File: config.mk
export PLATFORM = ihp-sg13g2
export DESIGN_NAME = cmd_stream_gen
export DESIGN_NICKNAME = d
export VERILOG_FILES = /design/src/rtl/cmd_stream_gen.sv
export SDC_FILE = /design/constraint.sdc
export NUM_CORES = 1
export LEC_CHECK = 0
export BUFFER_PORTS_ARGS = -buffer_cell sg13g2_buf_2
export CORE_ASPECT_RATIO = 2
export CORE_MARGIN = 20
export CORE_UTILIZATION = 44
export DETAILED_ROUTE_END_ITERATION = 10
export PLACE_DENSITY = 0.76
export SYNTH_ARGS = -nofsm -noshare
export SYNTH_HDL_FRONTEND = slang
export SYNTH_SLANG_ARGS = --single-unit
File: constraint.sdc
create_clock -name clk -period 1.9 [get_ports clk]
set_input_delay 0.095 -clock clk [delete_from_list [all_inputs] [get_ports clk]]
set_output_delay 0.095 -clock clk [all_outputs]
set_load 0.1 [all_outputs]
File: src/rtl/cmd_stream_gen.sv
// cmd_stream_gen: scripted command-word generator feeding the host-to-core FIFO write port.
module cmd_stream_gen #(
  parameter int fifo_widthu = 13,
  parameter int data_width = 32,
  parameter int headroom = 4,
  parameter int count_width = 16
) (
  input  logic                   clk,
  input  logic                   resetn,
  input  logic                   start,
  input  logic [1:0]             mode,
  input  logic [data_width-1:0]  seed,
  input  logic [count_width-1:0] count,
  input  logic [7:0]             rounds,
  input  logic                   abort,
  input  logic [fifo_widthu:0]   fifo_usedw,
  output logic                   fifo_wren,
  output logic [data_width-1:0]  fifo_data,
  output logic                   busy,
  output logic                   done,
  output logic                   err,
  output logic [31:0]            words_sent
);
  localparam int pw = data_width - 6;
  localparam logic [data_width-1:0] tail0_w = data_width'(1) << (data_width - 5);
  localparam logic [data_width-1:0] tail1_w = tail0_w | (data_width'(1) << (data_width - 12));
  localparam logic [data_width-1:0] go_w = data_width'(1) << (data_width - 1);
  localparam logic [fifo_widthu-1:0] lim = fifo_widthu'(2 ** fifo_widthu - headroom);
  typedef enum logic [2:0] {IDLE, HDR, BODY, TAIL0, TAIL1, GO, DONE} state_t;
  state_t state, state_n;
  logic [1:0] mode_q;
  logic [data_width-1:0] seed_q, word, incr_w;
  logic [count_width-1:0] count_q, idx;
  logic [7:0] rounds_q, rnd;
  logic space, accept, wr, last_idx, last_rnd;
  assign space = ~fifo_usedw[fifo_widthu] & (fifo_usedw[fifo_widthu-1:0] < lim);
  assign accept = (state == IDLE) & start & ~abort & (mode != 2'd3);
  assign last_idx = idx == count_q - count_width'(1);
  assign last_rnd = rnd == rounds_q - 8'd1;
  // payload arithmetic is confined to the low field so the opcode never sees a carry
  assign incr_w = {seed_q[data_width-1:pw], seed_q[pw-1:0] + pw'(idx) + pw'(mode_q == 2'd2)};
  always_ff @(posedge clk or negedge resetn)
    if (!resetn) state <= IDLE;
    else state <= state_n;
  always_comb begin
    state_n = state;
    wr = 1'b0;
    word = fifo_data;
    case (state)
      IDLE: if (accept) state_n = mode == 2'd2 ? HDR : count == '0 ? DONE : BODY;
      HDR: if (space) begin
        wr = 1'b1;
        word = seed_q;
        state_n = count_q == '0 ? TAIL0 : BODY;
      end
      BODY: if (space) begin
        wr = 1'b1;
        word = mode_q == 2'd0 ? seed_q : incr_w;
        state_n = !last_idx ? BODY : mode_q == 2'd2 ? TAIL0 : DONE;
      end
      TAIL0: if (space) begin
        wr = 1'b1;
        word = tail0_w;
        state_n = TAIL1;
      end
      TAIL1: if (space) begin
        wr = 1'b1;
        word = tail1_w;
        state_n = GO;
      end
      GO: if (space) begin
        wr = 1'b1;
        word = go_w;
        state_n = last_rnd ? DONE : HDR;
      end
      DONE: state_n = IDLE;
      default: state_n = IDLE;
    endcase
    if (abort && state != IDLE) begin
      state_n = IDLE;
      wr = 1'b0;
    end
  end
  always_ff @(posedge clk or negedge resetn)
    if (!resetn) begin
      fifo_wren <= 1'b0;
      fifo_data <= '0;
      busy <= 1'b0;
      done <= 1'b0;
      err <= 1'b0;
      words_sent <= '0;
      mode_q <= '0;
      seed_q <= '0;
      count_q <= '0;
      rounds_q <= '0;
      idx <= '0;
      rnd <= '0;
    end else begin
      fifo_wren <= wr;
      if (wr) fifo_data <= word;
      busy <= ~abort & (state != IDLE) & (state != DONE);
      done <= ~abort & (state == DONE);
      if (state == IDLE && start && !abort) err <= mode == 2'd3;
      words_sent <= accept ? 32'd0 : words_sent + 32'(wr);
      if (accept) begin
        mode_q <= mode;
        seed_q <= seed;
        count_q <= count;
        rounds_q <= rounds == 8'd0 ? 8'd1 : rounds;
        idx <= '0;
        rnd <= '0;
      end else if (wr) begin
        if (state == HDR) idx <= '0;
        if (state == BODY) idx <= idx + count_width'(1);
        if (state == GO) rnd <= rnd + 8'd1;
      end
    end
endmodule
Yosys cells after proc, flatten, opt, wreduce, memory -nomap -nowiden
Index checks and enable logic that the tools add are counted.
Widths: inputs -> output; s select.
{"block": "totals", "reg_bits": 153, "inputBits": 76}
{"block": "classes", "n_addsub": 7, "n_lt_le_gt_ge": 1, "eq_ne": 24, "mux": 33, "bitwise": 9, "n_reduce_logical": 19}
{"op": "$mux 32", "count": 6}
{"op": "$pmux 32 s5", "count": 1}
{"op": "$mux 16", "count": 4}
{"op": "$mux 3", "count": 12}
{"op": "$add 32x1->32", "count": 1}
{"op": "$logic_not 16->1", "count": 2}
{"op": "$mux 8", "count": 4}
{"op": "$add 26x1->26", "count": 1}
{"op": "$add 26x16->26", "count": 1}
{"op": "$mux 26", "count": 1}
{"op": "$ne 3x3->1 const B", "count": 6}
{"op": "$pmux 3 s6", "count": 1}
{"op": "$add 16x1->16 const B", "count": 1}
{"op": "$eq 16x16->1", "count": 1}
{"op": "$sub 16x1->16 const B", "count": 1}
{"op": "$lt 13x13->1 const B", "count": 1}
{"op": "$ne 2x2->1 const B", "count": 6}
{"op": "$eq 3x3->1 const B", "count": 3}
{"op": "$add 8x1->8 const B", "count": 1}
{"op": "$eq 8x8->1", "count": 1}
{"op": "$logic_not 8->1", "count": 1}
{"op": "$sub 8x1->8 const B", "count": 1}
{"op": "$and 1x1->1", "count": 7}
{"op": "$reduce_and 7->1", "count": 1}
{"op": "other kinds (16)", "count": 28}

Longest topological paths before layout
Gate-level depths: netlist of the first run.
{"block": "logic_depth", "depth_word": 7, "mapped_depth": 13, "ltp_nobuf": 11}

Worst setup path before layout of the first run
Ideal clock, no wire load.
{"block": "synth_path", "path_kind": "register to register", "start": "register words_sent[16]", "end": "register words_sent[31]", "setup_ns": 0.124, "arrival_ns": 1.968, "slack_ns": -0.192, "path_stages_with_launch": 13, "path_buffers": 2, "synth_period_minus_slack_ns": 2.092, "path_cell_list": "dfrbpq_1 -> and4_1 -> and4_1 -> buf_1 -> nand4_1 -> nor2_1 -> and2_1 -> and3_1 -> and2_1 -> buf_1 -> nand4_1 -> xor2_1 -> nor2_1"}
{"block": "synth_between", "elab_chain_cells": 2}
{"element": "from (decl)", "line": "22", "source": "output logic [31:0] words_sent"}
{"element": "from (signal assigned)", "line": "104", "source": "words_sent <= accept ? 32'd0 : words_sent + 32'(wr);"}
{"element": "$add 32x1->32", "line": "104"}
{"element": "$mux 32", "line": "104"}
Every way passes these cells.
A chain may end at the register's enable or synchronous reset.

Worst setup path in the final report of the first run
{"block": "layout_path", "start": "register seed_q[2]", "end": "register fifo_data[16]"}
{"block": "layout_between", "elab_chain_cells": 5}
{"element": "from (decl)", "line": "32", "source": "logic [data_width-1:0] seed_q, word, incr_w;"}
{"element": "from (signal assigned)", "line": "93", "source": "seed_q <= '0;"}
{"element": "from (signal assigned)", "line": "107", "source": "seed_q <= seed;"}
{"element": "$add 26x16->26", "line": "41", "source": "assign incr_w = {seed_q[data_width-1:pw], seed_q[pw-1:0] + pw'(idx) + pw'(mode_q == 2'd2)};"}
{"element": "$add 26x1->26", "line": "41"}
{"element": "$mux 26", "line": "58", "source": "word = mode_q == 2'd0 ? seed_q : incr_w;"}
{"element": "$mux 32", "line": "56", "source": "BODY: if (space) begin"}
{"element": "$pmux 32 s5", "line": "49", "source": "case (state)"}
{"element": "to (signal assigned)", "line": "100", "source": "if (wr) fifo_data <= word;"}
{"element": "to (decl)", "line": "18", "source": "output logic [data_width-1:0] fifo_data,"}
Every way passes these cells. The select of a mux whose other input is x is not followed.

==> impl_results.md, run 1 <==
- Max stage delay cell, worst path: dfrbpq_1
- Sequential cell area fraction in the yosys report: 0.482
- Worst min path class: input pin to flop
- Fin Hold WS: between 0.09 and 0.1 ns
- Reg clk slew, reported paths: approximately 0.03 ns
- Vias: around 7,600
- # rows: 69
- Area grow syn2layout: 29.1%
- Final hold violations: 0
- Starting Density: 0.450
- Pwr dens: about 600 nW/um^2
- Failing checks: max-fanout violations
- Max Transition Viols Final: 0
- Syn nets: roughly 1,000
- Die Y: approximately 310 um
- Placed Area: approximately 17,000 um^2
- Worst VDD drop: between 10,000 and 15,000 uV
- Distinct cells, synth: 35
- Share of layout cells above drive strength 1: 0.196
- Residual DRC count: 0
- Largest family of logic cells by synthesized area: simple AND/OR/NAND/NOR gates
- Chip width: between 150 and 200 um
- Net Sw Power: between 3 and 4 mW
- N_taps: 0
- Crit path DAT: 2.10 ns
- ANT cells: 0
- Placer Congestion: roughly 0.55
- Worst clock skew: 0.00670 ns
- Drt total wl: ~32 mm
- Slew HR: 0.873
- Crit path kind: flop to flop
- Leak Pwr: ~1000 nW
- Die Footprint: around 53,000 um^2
- Gr usage total: 0.0816
- TritonCTS Buffers: 49
- H-tree levels: 5
- Clock sinks: roughly 150
- Final setup violation count: 0
- CP endpoint kind: flop
- Simple-gate share of the synthesized area: 0.201
- Cells after Synth: approximately 940
- Metal2 wire length: around 18 mm
- Worst R2R Path Depth: 13
- Port buffer count: ~140
- Vias in the first global route: 7,451
- Io pins: 144
- RR Endpoint: fifo_data[16]
- CP Launch Type: flop
- DR iter-0 viols: between 400 and 500
- Nets: between 1,000 and 1,500
- RSZ-0062 raised after global routing: true
- Syn avg cell area: 16.6 um^2
- Xor/xnor share of the synthesized area: 0.0830
- Reg2reg setup slack: 0.04 ns
- Worst Path Required: around 2.2 ns
- Finished Cell Area: between 20,000 and 25,000 um^2
- Int Power: between 8 and 9 mW
- Post-synthesis compound-gate area fraction: 0.101
- Fmax: around 0.54 GHz
- WL/cell: between 20 and 25 um
- YS warnings: 1
- Mapped Area: 15,600 um^2
- Worst-margin pin slew: 0.319 ns
- Clock Path Buffers: 3
- Seq cells post-synth: between 150 and 200
- Worst Hold Path EP: err
- Global route overflow: 0
- Worst-path fanout max: 8
- # fillers: about 1,800
- Final min period: 1.86 ns
- Core Region: ~35,000 um^2
- Later-pin clock latency in the skew report: approximately 0.37 ns
- Gate power share: 0.243
- Switch share: 0.281
- Mux share of post-synthesis cell area: 0.0781
- Max-cap violations: 0
- Initial antenna violation count: 0
- Crit path cell chain: and3_1, a21o_1, a21o_1, a21oi_2, buf_2, buf_1, o21ai_1, nand3_1, a221oi_1, buf_2, buf_1, mux2_1, a21oi_1
- Pins over their fanout limit: 1
- Crit-path max cell delay: roughly 0.21 ns
- Hold Path Origin: start
- Reg2reg start: seed_q[2]
- Status: complete, but fails checks
- Clk pwr share: 0.298
- Metal3 Routed Length: about 12 mm
- Pre-Repair DR Iteration Count: 5
- Fin crit share: 0.976
- Hpwl dp: 24.8 mm
- First-pass GRT wire length: between 40 and 50 mm
- Largest net degree at the start of global routing: 17
- Via density: about 5.9
- Sequential group share of total power: 0.459
- Hold path depth: 4
- Wire length on Metal4: roughly 1.4 mm
- Final ANT Viol Nets: 0
- CTS tree: done
- Root Buffer: buf_8
layout make-up:
| class | count | area, um^2 | area share |
|---|---|---|---|
| Sequential cell | 153 | 7530 | 0.375 |
| Clock inverter | 7 | 38.1 | 0.00190 |
| Inverter | 42 | 230 | 0.0115 |
| Multi-Input combinational cell | 674 | 7300 | 0.363 |
| Clock buffer | 50 | 1510 | 0.0752 |
| Timing Repair Buffer | 363 | 3480 | 0.173 |
cells in the mapped netlist, drive strengths merged:
cell	count	area share
or3	4	0.0033
o21ai	59	0.034
buf	70	0.040
nand3b	4	0.0033
a21oi	61	0.037
dfrbpq	153	0.48
xnor2	53	0.049
a22oi	17	0.012
nand4	22	0.015
a221oi	11	0.010
nor2	129	0.061
or2	10	0.0058
xor2	36	0.034
mux2	67	0.078
and2	16	0.0093
nor3	21	0.012
inv	42	0.015
nor2b	13	0.0076
and3	7	0.0057
a21o	10	0.0083
nand2b	13	0.0076
or4	5	0.0047
nand2	63	0.029
and4	6	0.0056
nor4	13	0.010
nand3	34	0.020
routing by layer:
layer	track usage	vias up	share of wire
Metal5	0	-	0
Metal4	0.00188	0	0.044
Metal3	0.111	234	0.39
Metal2	0.228	3340	0.57
Metal1	-	4023	-
worst max path at each step:
stage	slack [ns]	cells after the start	endpoint	startpoint
finish	0.04	13	fifo_data[16]	seed_q[2]
global placement	0.04	11	fifo_data[18]	idx[8]
global route	-0.10	11	idx[15]	state[2]
detailed placement	-0.0007	11	idx[14]	state[2]
CTS	-0.0006	11	idx[15]	state[2]
floorplan	-0.01	13	words_sent[31]	state[1]
state kept, by name, indices dropped and copies added (netlist names), 3 cells and up:
register / cells
count_q: 16
fifo_data: 32
idx: 16
rnd: 8
rounds_q: 8
seed_q: 32
state: 3
words_sent: 32
through the flow:
step / power, mW / setup WS [ns] / std cells / TNS, ns / utilization
3_5_place_dp: 8.43 / -0.000690 / 1154 / -0.000690 / 0.501
5_1_grt: 12.6 / -0.101 / 1289 / -0.388 / 0.581
4_1_cts: 12.1 / -0.000634 / 1276 / -0.000634 / 0.575
6_report: 12.1 / 0.0448 / 1289 / 0 / 0.581
2_1_floorplan: 7.70 / -0.00951 / 939 / -0.00951 / -
3_3_place_gp: 8.36 / 0.0414 / 1154 / 0 / 0.501
worst max-delay path, delay by kind of cell, from the launching register on:
kind                   cells  cell delay [ns]
muxes                      1             0.16
and+or+nand+nor            2             0.33
DFF                        1             0.21
buffers and inverters      4             0.42
AOI/OAI and AO/OA          6             0.62
logic make-up after synthesis:
logic type,after synthesis
AO/OA/AOI/OAI,158
XOR/XNOR,89
buffers and inverters,112
flip-flops,153
multiplexers,67
AND/OR/NAND/NOR,360
timing repair:
item / 4_1_cts / 5_1_grt
pin swaps: 7 / 31
hold buffers: 61 / 0
gates resized for setup: 2 / 32
setup buffers: 4 / 14
hold endpoints to repair: 60 / 0
setup endpoints to repair: 11 / 54
placed cells by master, fill, tap and decap left out, drive strengths merged:
| cell | count |
|---|---|
| o21ai | 59 |
| and4 | 6 |
| mux2 | 67 |
| dfrbpq | 153 |
| nor2b | 13 |
| a22oi | 17 |
| or2 | 10 |
| nor2 | 129 |
| a221oi | 11 |
| inv | 49 |
| a21oi | 61 |
| and3 | 7 |
| nand3 | 34 |
| buf | 352 |
| nand3b | 4 |
| nor3 | 21 |
| and2 | 16 |
| or4 | 5 |
| dlygate4sd3 | 61 |
| nand2 | 63 |
| or3 | 4 |
| nand2b | 13 |
| a21o | 10 |
| xor2 | 36 |
| xnor2 | 53 |
| nand4 | 22 |
| nor4 | 13 |
power by group through the flow:
stage | registers [mW] | clock network, mW | logic, mW
finish | 5.56 | 3.61 | 2.95
global placement | 5.57 | 0 | 2.79
floorplan | 6.65 | 0 | 1.05
global route | 5.63 | 3.80 | 3.14
CTS | 5.56 | 3.65 | 2.93
detailed placement | 5.59 | 0 | 2.83
No activity file was read; power rests on OpenSTA's default activity.
==> inputs of run 2 (changes only) <==
--- a/config.mk
+++ b/config.mk
@@ -11,6 +11,7 @@
 export CORE_UTILIZATION = 44
 export DETAILED_ROUTE_END_ITERATION = 10
 export PLACE_DENSITY = 0.76
+export SETUP_SLACK_MARGIN = 0.5
 export SYNTH_ARGS = -nofsm -noshare
 export SYNTH_HDL_FRONTEND = slang
 export SYNTH_SLANG_ARGS = --single-unit
==> constraint.sdc (replaced) <==
create_clock -name clk -period 1.5 [get_ports clk]
set_input_delay 0.075 -clock clk [delete_from_list [all_inputs] [get_ports clk]]
set_output_delay 0.075 -clock clk [all_outputs]
set_load 0.1 [all_outputs]
==> run 2 against run 1 <==
  * The run ends with max-fanout violations, negative setup slack unresolved
  * First-iteration DRC count rose by 4.3%
  * Worst hold slack got worse by 0.0094 ns
  * Via count rose by 13%
  * Critical endpoint is now idx[15]
  * Largest cell class is now multi-input combinational cells
==> impl_results.md, run 2 (synthesis gave the netlist of run 1 again) <==
- RSZ-0062 raised after global routing: true
- Area of the multi-input gates: 7650 um^2 (+4.8%)
- Pre-Repair DR Iteration Count: 4 (-1)
- Die Footprint: 52,900 um^2 (unchanged)
- Max Transition Viols Final: 0 (unchanged)
- TritonCTS Buffers: 49 (unchanged)
- Share of layout cells above drive strength 1: 0.289 (+0.0939)
- Most common cell after layout, fill and taps aside: buf_1
- Clock Path Buffers: 3 (unchanged)
- Max stage delay cell, worst path: and4_2
- Failing checks: max-fanout violations, negative setup slack
- Final setup violation count: 68 (+68)
- Finished Cell Area: 23,400 um^2 (+17%)
- # rows: 69 (unchanged)
- Util after Layout: 0.677 (+0.0961)
- Initial antenna violation count: 0 (unchanged)
- Worst-margin pin slew: 0.292 ns (-0.0271 ns)
- DR iter-0 viols: 511 (+4.3%)
- Worst min path class: input pin to flop
- First-pass GRT wire length: 55.8 mm (+12%)
- Reg2reg setup slack: -0.38 ns (-0.43 ns)
- Pwr dens: 688 nW/um^2 (+14%)
- Vias: 8,603 (+13%)
- Fin crit share: 1.26 (+0.280)
- Hold path depth: 4 (unchanged)
- Via density: 5.87 (-0.36%)
- Critical Path Most Common Cell: nand4_1
- Reg2reg start: state[0]
- Crit path DAT: 2.13 ns (+0.03 ns)
- Later-pin clock latency in the skew report: 0.37 ns (about the same)
- Placed cells: 1,249 (+8.2%)
- Fin cells: 1,465 (+14%)
- Total power: 16.1 mW (+33%)
- Most frequent cells in the layout: buf_1 (244), buf_2 (172), dfrbpq_1 (127)
- Worst setup margin: -0.385 ns (-0.429 ns)
- Crit path kind: flop to flop
- Port buffer count: 141 (unchanged)
- RR Endpoint: idx[15]
- Crit-path max cell delay: 0.25 ns (+0.04 ns)
- Setup Slack @ Placement: -0.360 ns (-0.359 ns)
- Clock sinks: 153 (unchanged)
- Worst R2R Path Depth: 11 (-2)
- H-tree levels: 5 (unchanged)
- Max-cap violations: 0 (unchanged)
- Root Buffer: buf_8
- Global route overflow: 0 (unchanged)
- Worst-path fanout max: 4 (-4)
- CP Launch Type: flop
- Core Region: 34,600 um^2 (unchanged)
- Placed Area: 18,300 um^2 (+6.0%)
- ANT cells: 0 (unchanged)
- N_taps: 0 (unchanged)
- # fillers: 1,565 (-14%)
- Final min period: 1.88 ns (+0.0295 ns)
- Residual DRC count: 0 (unchanged)
- Io pins: 144 (unchanged)
- Chip width: 173 um (unchanged)
- Register area: 7540 um^2 (+0.17%)
- Worst Path Required: 1.75 ns (-0.40 ns)
- Status: complete, but fails checks
- Final ANT Viol Nets: 0 (unchanged)
- Reg clk slew, reported paths: 0.03 ns (about the same)
- Area grow syn2layout: 50.4%
- Worst VDD drop: 7140 uV (-45%)
- Hold Path Origin: abort
- Die Y: 306 um (unchanged)
- Nets: 1,532 (+13%)
- Hpwl dp: 26.1 mm (+5.1%)
- Pins over their fanout limit: 1 (unchanged)
- Drt total wl: 37.5 mm (+17%)
- Leak Pwr: 931 nW (-11%)
- Placer Congestion: 0.562 (+1.3%)
- Fmax: 0.531 GHz (-1.6%)
- CTS tree: done
- Crit path cell chain: buf_2, nor2_2, nand4_1, a21o_2, a21oi_2, nand4_1, nor4_2, and4_2, nand4_1, xor2_1, nor2_2
- Final hold violations: 0 (unchanged)
- Gr usage total: 0.0910 (+0.00942)
- Top flop regs: fifo_data x32, seed_q x32, words_sent x32
- Worst Hold Path EP: state[1]
- CP endpoint kind: flop
- Largest net degree at the start of global routing: 17 (unchanged)
- Starting Density: 0.450 (unchanged)
- WL/cell: 25.6 um (+3.0%)
- Vias in the first global route: 8,342 (+12%)
- Slew HR: 0.884 (+0.0108)
- Worst clock skew: 0.00524 ns (-0.00145 ns)
## run 2: cell types whose count changed in the layout (fill, tap and decap cells not counted), moves of 6 or more
cell / previous run / this run
dfrbpq_1: 134 / 127
buf_1: 144 / 244
buf_4: 0 / 6
nand2_1: 60 / 35
buf_16: 16 / 47
nor2_2: 4 / 34
buf_8: 33 / 59
a21oi_1: 56 / 38
a21oi_2: 5 / 23
nand2_2: 3 / 28
dfrbpq_2: 19 / 26
buf_2: 159 / 172
nor2_1: 125 / 95
## run 2: worst max-delay path by stage
stage	startpoint	end	slack, ns
after CTS	state[0]	idx[15]	-0.36
after global placement	state[2]	idx[15]	-0.28
final	state[0]	idx[15]	-0.38
after global routing	state[2]	idx[15]	-0.53
after detailed placement	state[2]	idx[15]	-0.36
after floorplan	words_sent[14]	words_sent[31]	-0.34
## run 2: through the flow
stage          TNS (ns)  hold slack (ns)
6_report         -14.12           0.0844
4_1_cts           -9.81           0.0578
3_3_place_gp      -7.81            0.245
5_1_grt          -24.70           0.0730
3_5_place_dp      -9.77            0.250
2_1_floorplan     -4.34            0.128
## run 2: worst max-delay path, delay by kind of cell, from the launching register on
family	cells	cell delay, ns
XOR/XNOR	1	0.15
buffers and inverters	1	0.08
flip-flops	1	0.19
AO/OA/AOI/OAI	2	0.30
AND/OR/NAND/NOR	7	1.05
## run 2: power by group
part / internal [mW] / switching [mW] / total [mW]
logic: 1.62 / 2.78 / 4.40
registers: 6.65 / 0.402 / 7.05
clock network: 3.20 / 1.45 / 4.65
## run 2: per-layer routing
layer	up-vias	global-route usage	wire [um]
Metal1	4375	-	-
Metal2	3898	0.255	21200
Metal5	-	0	12
Metal3	324	0.124	14200
Metal4	6	0.00223	2190
## run 2: timing repair
action                     4_1_cts  5_1_grt
resized for setup              113      124
setup buffers                   51       44
hold buffers                    61        0
pin swaps                       67       62
hold endpoints to repair        64        0
setup endpoints to repair      151      157
## run 2: area by class of cell
type | count | share of cell area
clock buffers | 53 | 0.0655
inverters | 42 | 0.0101
repair buffers | 536 | 0.274
clock inverters | 7 | 0.00163
flip-flops and latches | 153 | 0.322
multi-input cells | 674 | 0.327
==> inputs of run 3 (changes only) <==
==> constraint.sdc (replaced) <==
create_clock -name clk -period 1.5 [get_ports clk]
set_input_delay 0.3 -clock clk [delete_from_list [all_inputs] [get_ports clk]]
set_output_delay 0.3 -clock clk [all_outputs]
set_load 0.1 [all_outputs]
==> run 3 against run 2 <==
  * The flow still finishes with violations (max-fanout violations, negative setup slack)
  * Routed wire length is 18% higher
  * Clock power is 2% higher
  * Sequential share of layout area is 2.6 points lower
  * Register-to-register slack worse by 0.09 ns
  * First-iteration DRC count is 43% higher
  * Worst setup slack worse by 0.087 ns
  * Via count is 6.9% higher
  * Clock skew is 0.0057 ns higher
  * Critical path type unchanged
  * Largest cell class is now non-clock buffers
==> impl_results.md, run 3 (synthesis gave the netlist of run 1 again) <==
- Worst clock skew: 0.0109 ns (+0.00565 ns)
- Fin Hold WS: 0.0981 ns (+0.0137 ns)
- Nets: 1,541 (+0.59%)
- Root Buffer: buf_8
- TritonCTS Buffers: 49 (unchanged)
- Worst-margin pin slew: 0.249 ns (-0.0429 ns)
- CTS tree: done
- Initial antenna violation count: 0 (unchanged)
- Pwr dens: 689 nW/um^2 (+0.18%)
- Clock Path Buffers: 3 (unchanged)
- Core Region: 34,600 um^2 (unchanged)
- Largest net degree at the start of global routing: 17 (unchanged)
- Io pins: 144 (unchanged)
- Worst VDD drop: 6990 uV (-2.0%)
- Max stage delay cell, worst path: dfrbpq_2
- Top flop regs: fifo_data x32, seed_q x32, words_sent x32
- Slew HR: 0.901 (+0.0171)
- Residual DRC count: 0 (unchanged)
- Chip width: 173 um (unchanged)
- Wire length on Metal4: 3.87 mm (+77%)
- Worst min path class: input pin to flop
- Starting Density: 0.450 (unchanged)
- Placed cells: 1,261 (+0.96%)
- CTS hold repair buffers: 0 (-100%)
- N_taps: 0 (unchanged)
- Worst-path fanout max: 5 (+1)
- Die Y: 306 um (unchanged)
- Reg2reg setup slack: -0.47 ns (-0.09 ns)
- Die Footprint: 52,900 um^2 (unchanged)
- Placer Congestion: 0.557 (-0.75%)
- Crit path DAT: 2.22 ns (+0.09 ns)
- Vias: 9,195 (+6.9%)
- Global route overflow: 0 (unchanged)
- Final ANT Viol Nets: 0 (unchanged)
- Area grow syn2layout: 66.0%
- Port buffer count: 141 (unchanged)
- Most common cell after layout, fill and taps aside: buf_1
- Via density: 6.23 (+6.2%)
- WL/cell: 30.0 um (+17%)
- Setup Slack @ Placement: -0.371 ns (-0.0115 ns)
- Max Transition Viols Final: 0 (unchanged)
- Max-cap violations: 0 (unchanged)
- Worst Path Required: 1.75 ns (about the same)
- DR iter-0 viols: 730 (+43%)
- Hpwl dp: 26.6 mm (+2.3%)
- Delay-heaviest family, CP: simple AND/OR/NAND/NOR gates
- H-tree levels: 5 (unchanged)
- Fin crit share: 1.31 (+0.0582)
- Fmax: 0.507 GHz (-4.4%)
- Leak Pwr: 890 nW (-4.4%)
- Final setup violation count: 141 (+110%)
- Failing checks: max-fanout violations, negative setup slack
- Most frequent cells in the layout: buf_1 (277), buf_2 (120), buf_16 (111)
- Status: complete, but fails checks
- Later-pin clock latency in the skew report: 0.38 ns (about the same)
- Gr usage total: 0.0998 (+0.00876)
- # fillers: 1,250 (-20%)
- # rows: 69 (unchanged)
- Pins over their fanout limit: 1 (unchanged)
- RSZ-0062 raised after global routing: true
- Crit path kind: flop to flop
- Reg clk slew, reported paths: 0.03 ns (about the same)
- Worst setup margin: -0.472 ns (-0.0873 ns)
- Crit path buf inv count: 2 (+1)
- Fin cells: 1,475 (+0.68%)
- Metal2 wire length: 24.9 mm (+18%)
- CP endpoint kind: flop
- Pre-Repair DR Iteration Count: 5 (+1)
- Share of layout cells above drive strength 1: 0.357 (+0.0672)
- Final min period: 1.97 ns (+0.0873 ns)
- Crit path cell chain: or3_1, nand3_1, buf_4, or4_1, nor4_2, and2_2, and3_1, and2_2, buf_1, nand3_1, xor2_1, nor2_1
- First-pass GRT wire length: 59.8 mm (+7.0%)
- Drt total wl: 44.2 mm (+18%)
- Vias in the first global route: 8,286 (-0.67%)
- Metal3 Routed Length: 15.4 mm (+8.7%)
- ANT cells: 0 (unchanged)
- Final hold violations: 0 (unchanged)
- Crit-path max cell delay: 0.22 ns (-0.03 ns)
- CP Launch Type: flop
- Clock sinks: 153 (unchanged)
run 3: routing by layer:
metal	global-route usage	share of wire
Metal3	0.124	0.35
Metal2	0.289	0.56
Metal4	0.00874	0.087
Metal5	0	0
run 3: area by class of cell:
| cell class | instances | area [um^2] | area share |
|---|---|---|---|
| multi-input combinational | 674 | 7700 | 0.298 |
| clock inverter | 7 | 38.1 | 0.00148 |
| inverter | 42 | 234 | 0.00906 |
| sequential | 153 | 7640 | 0.296 |
| clock buffer | 54 | 1540 | 0.0597 |
| timing repair buffer | 545 | 8670 | 0.336 |
run 3: repair_timing:
action | in CTS | in global routing
setup buffers | 88 | 65
endpoints found under the setup margin | 218 | 218
gates resized for setup | 385 | 168
pin swaps | 75 | 67
run 3: where the power goes:
part,switching (mW),internal [mW]
logic,2.89,2.86
registers,0.586,6.74
clock network,1.51,3.21
run 3: final timing paths:
check	start	end	depth (start not counted)
setup / recovery	state[1]	words_sent[30]	12
hold / removal	seed[19]	seed_q[19]	3
setup reg to reg	state[1]	words_sent[30]	12
hold reg to reg	seed_q[28]	fifo_data[28]	2
max in group asynchronous	resetn	seed_q[7]	3
min in group asynchronous	resetn	seed_q[27]	2
run 3: per-stage QoR:
stage	utilization	instance area, um^2	setup TNS, ns	power [mW]
global route	0.747	25800	-34.28	18.4
global placement	0.533	18400	-18.29	10.8
floorplan	-	16300	-4.48	9.92
detailed placement	0.533	18400	-22.23	10.9
finish	0.747	25800	-24.16	17.8
CTS	0.688	23800	-7.41	16.4
run 3: worst min-delay path, delay by kind of cell:
family / cells / cell delay, ns
buffers and inverters: 1 / 0.06
AO/OA/AOI/OAI: 1 / 0.04
AND/OR/NAND/NOR: 1 / 0.03
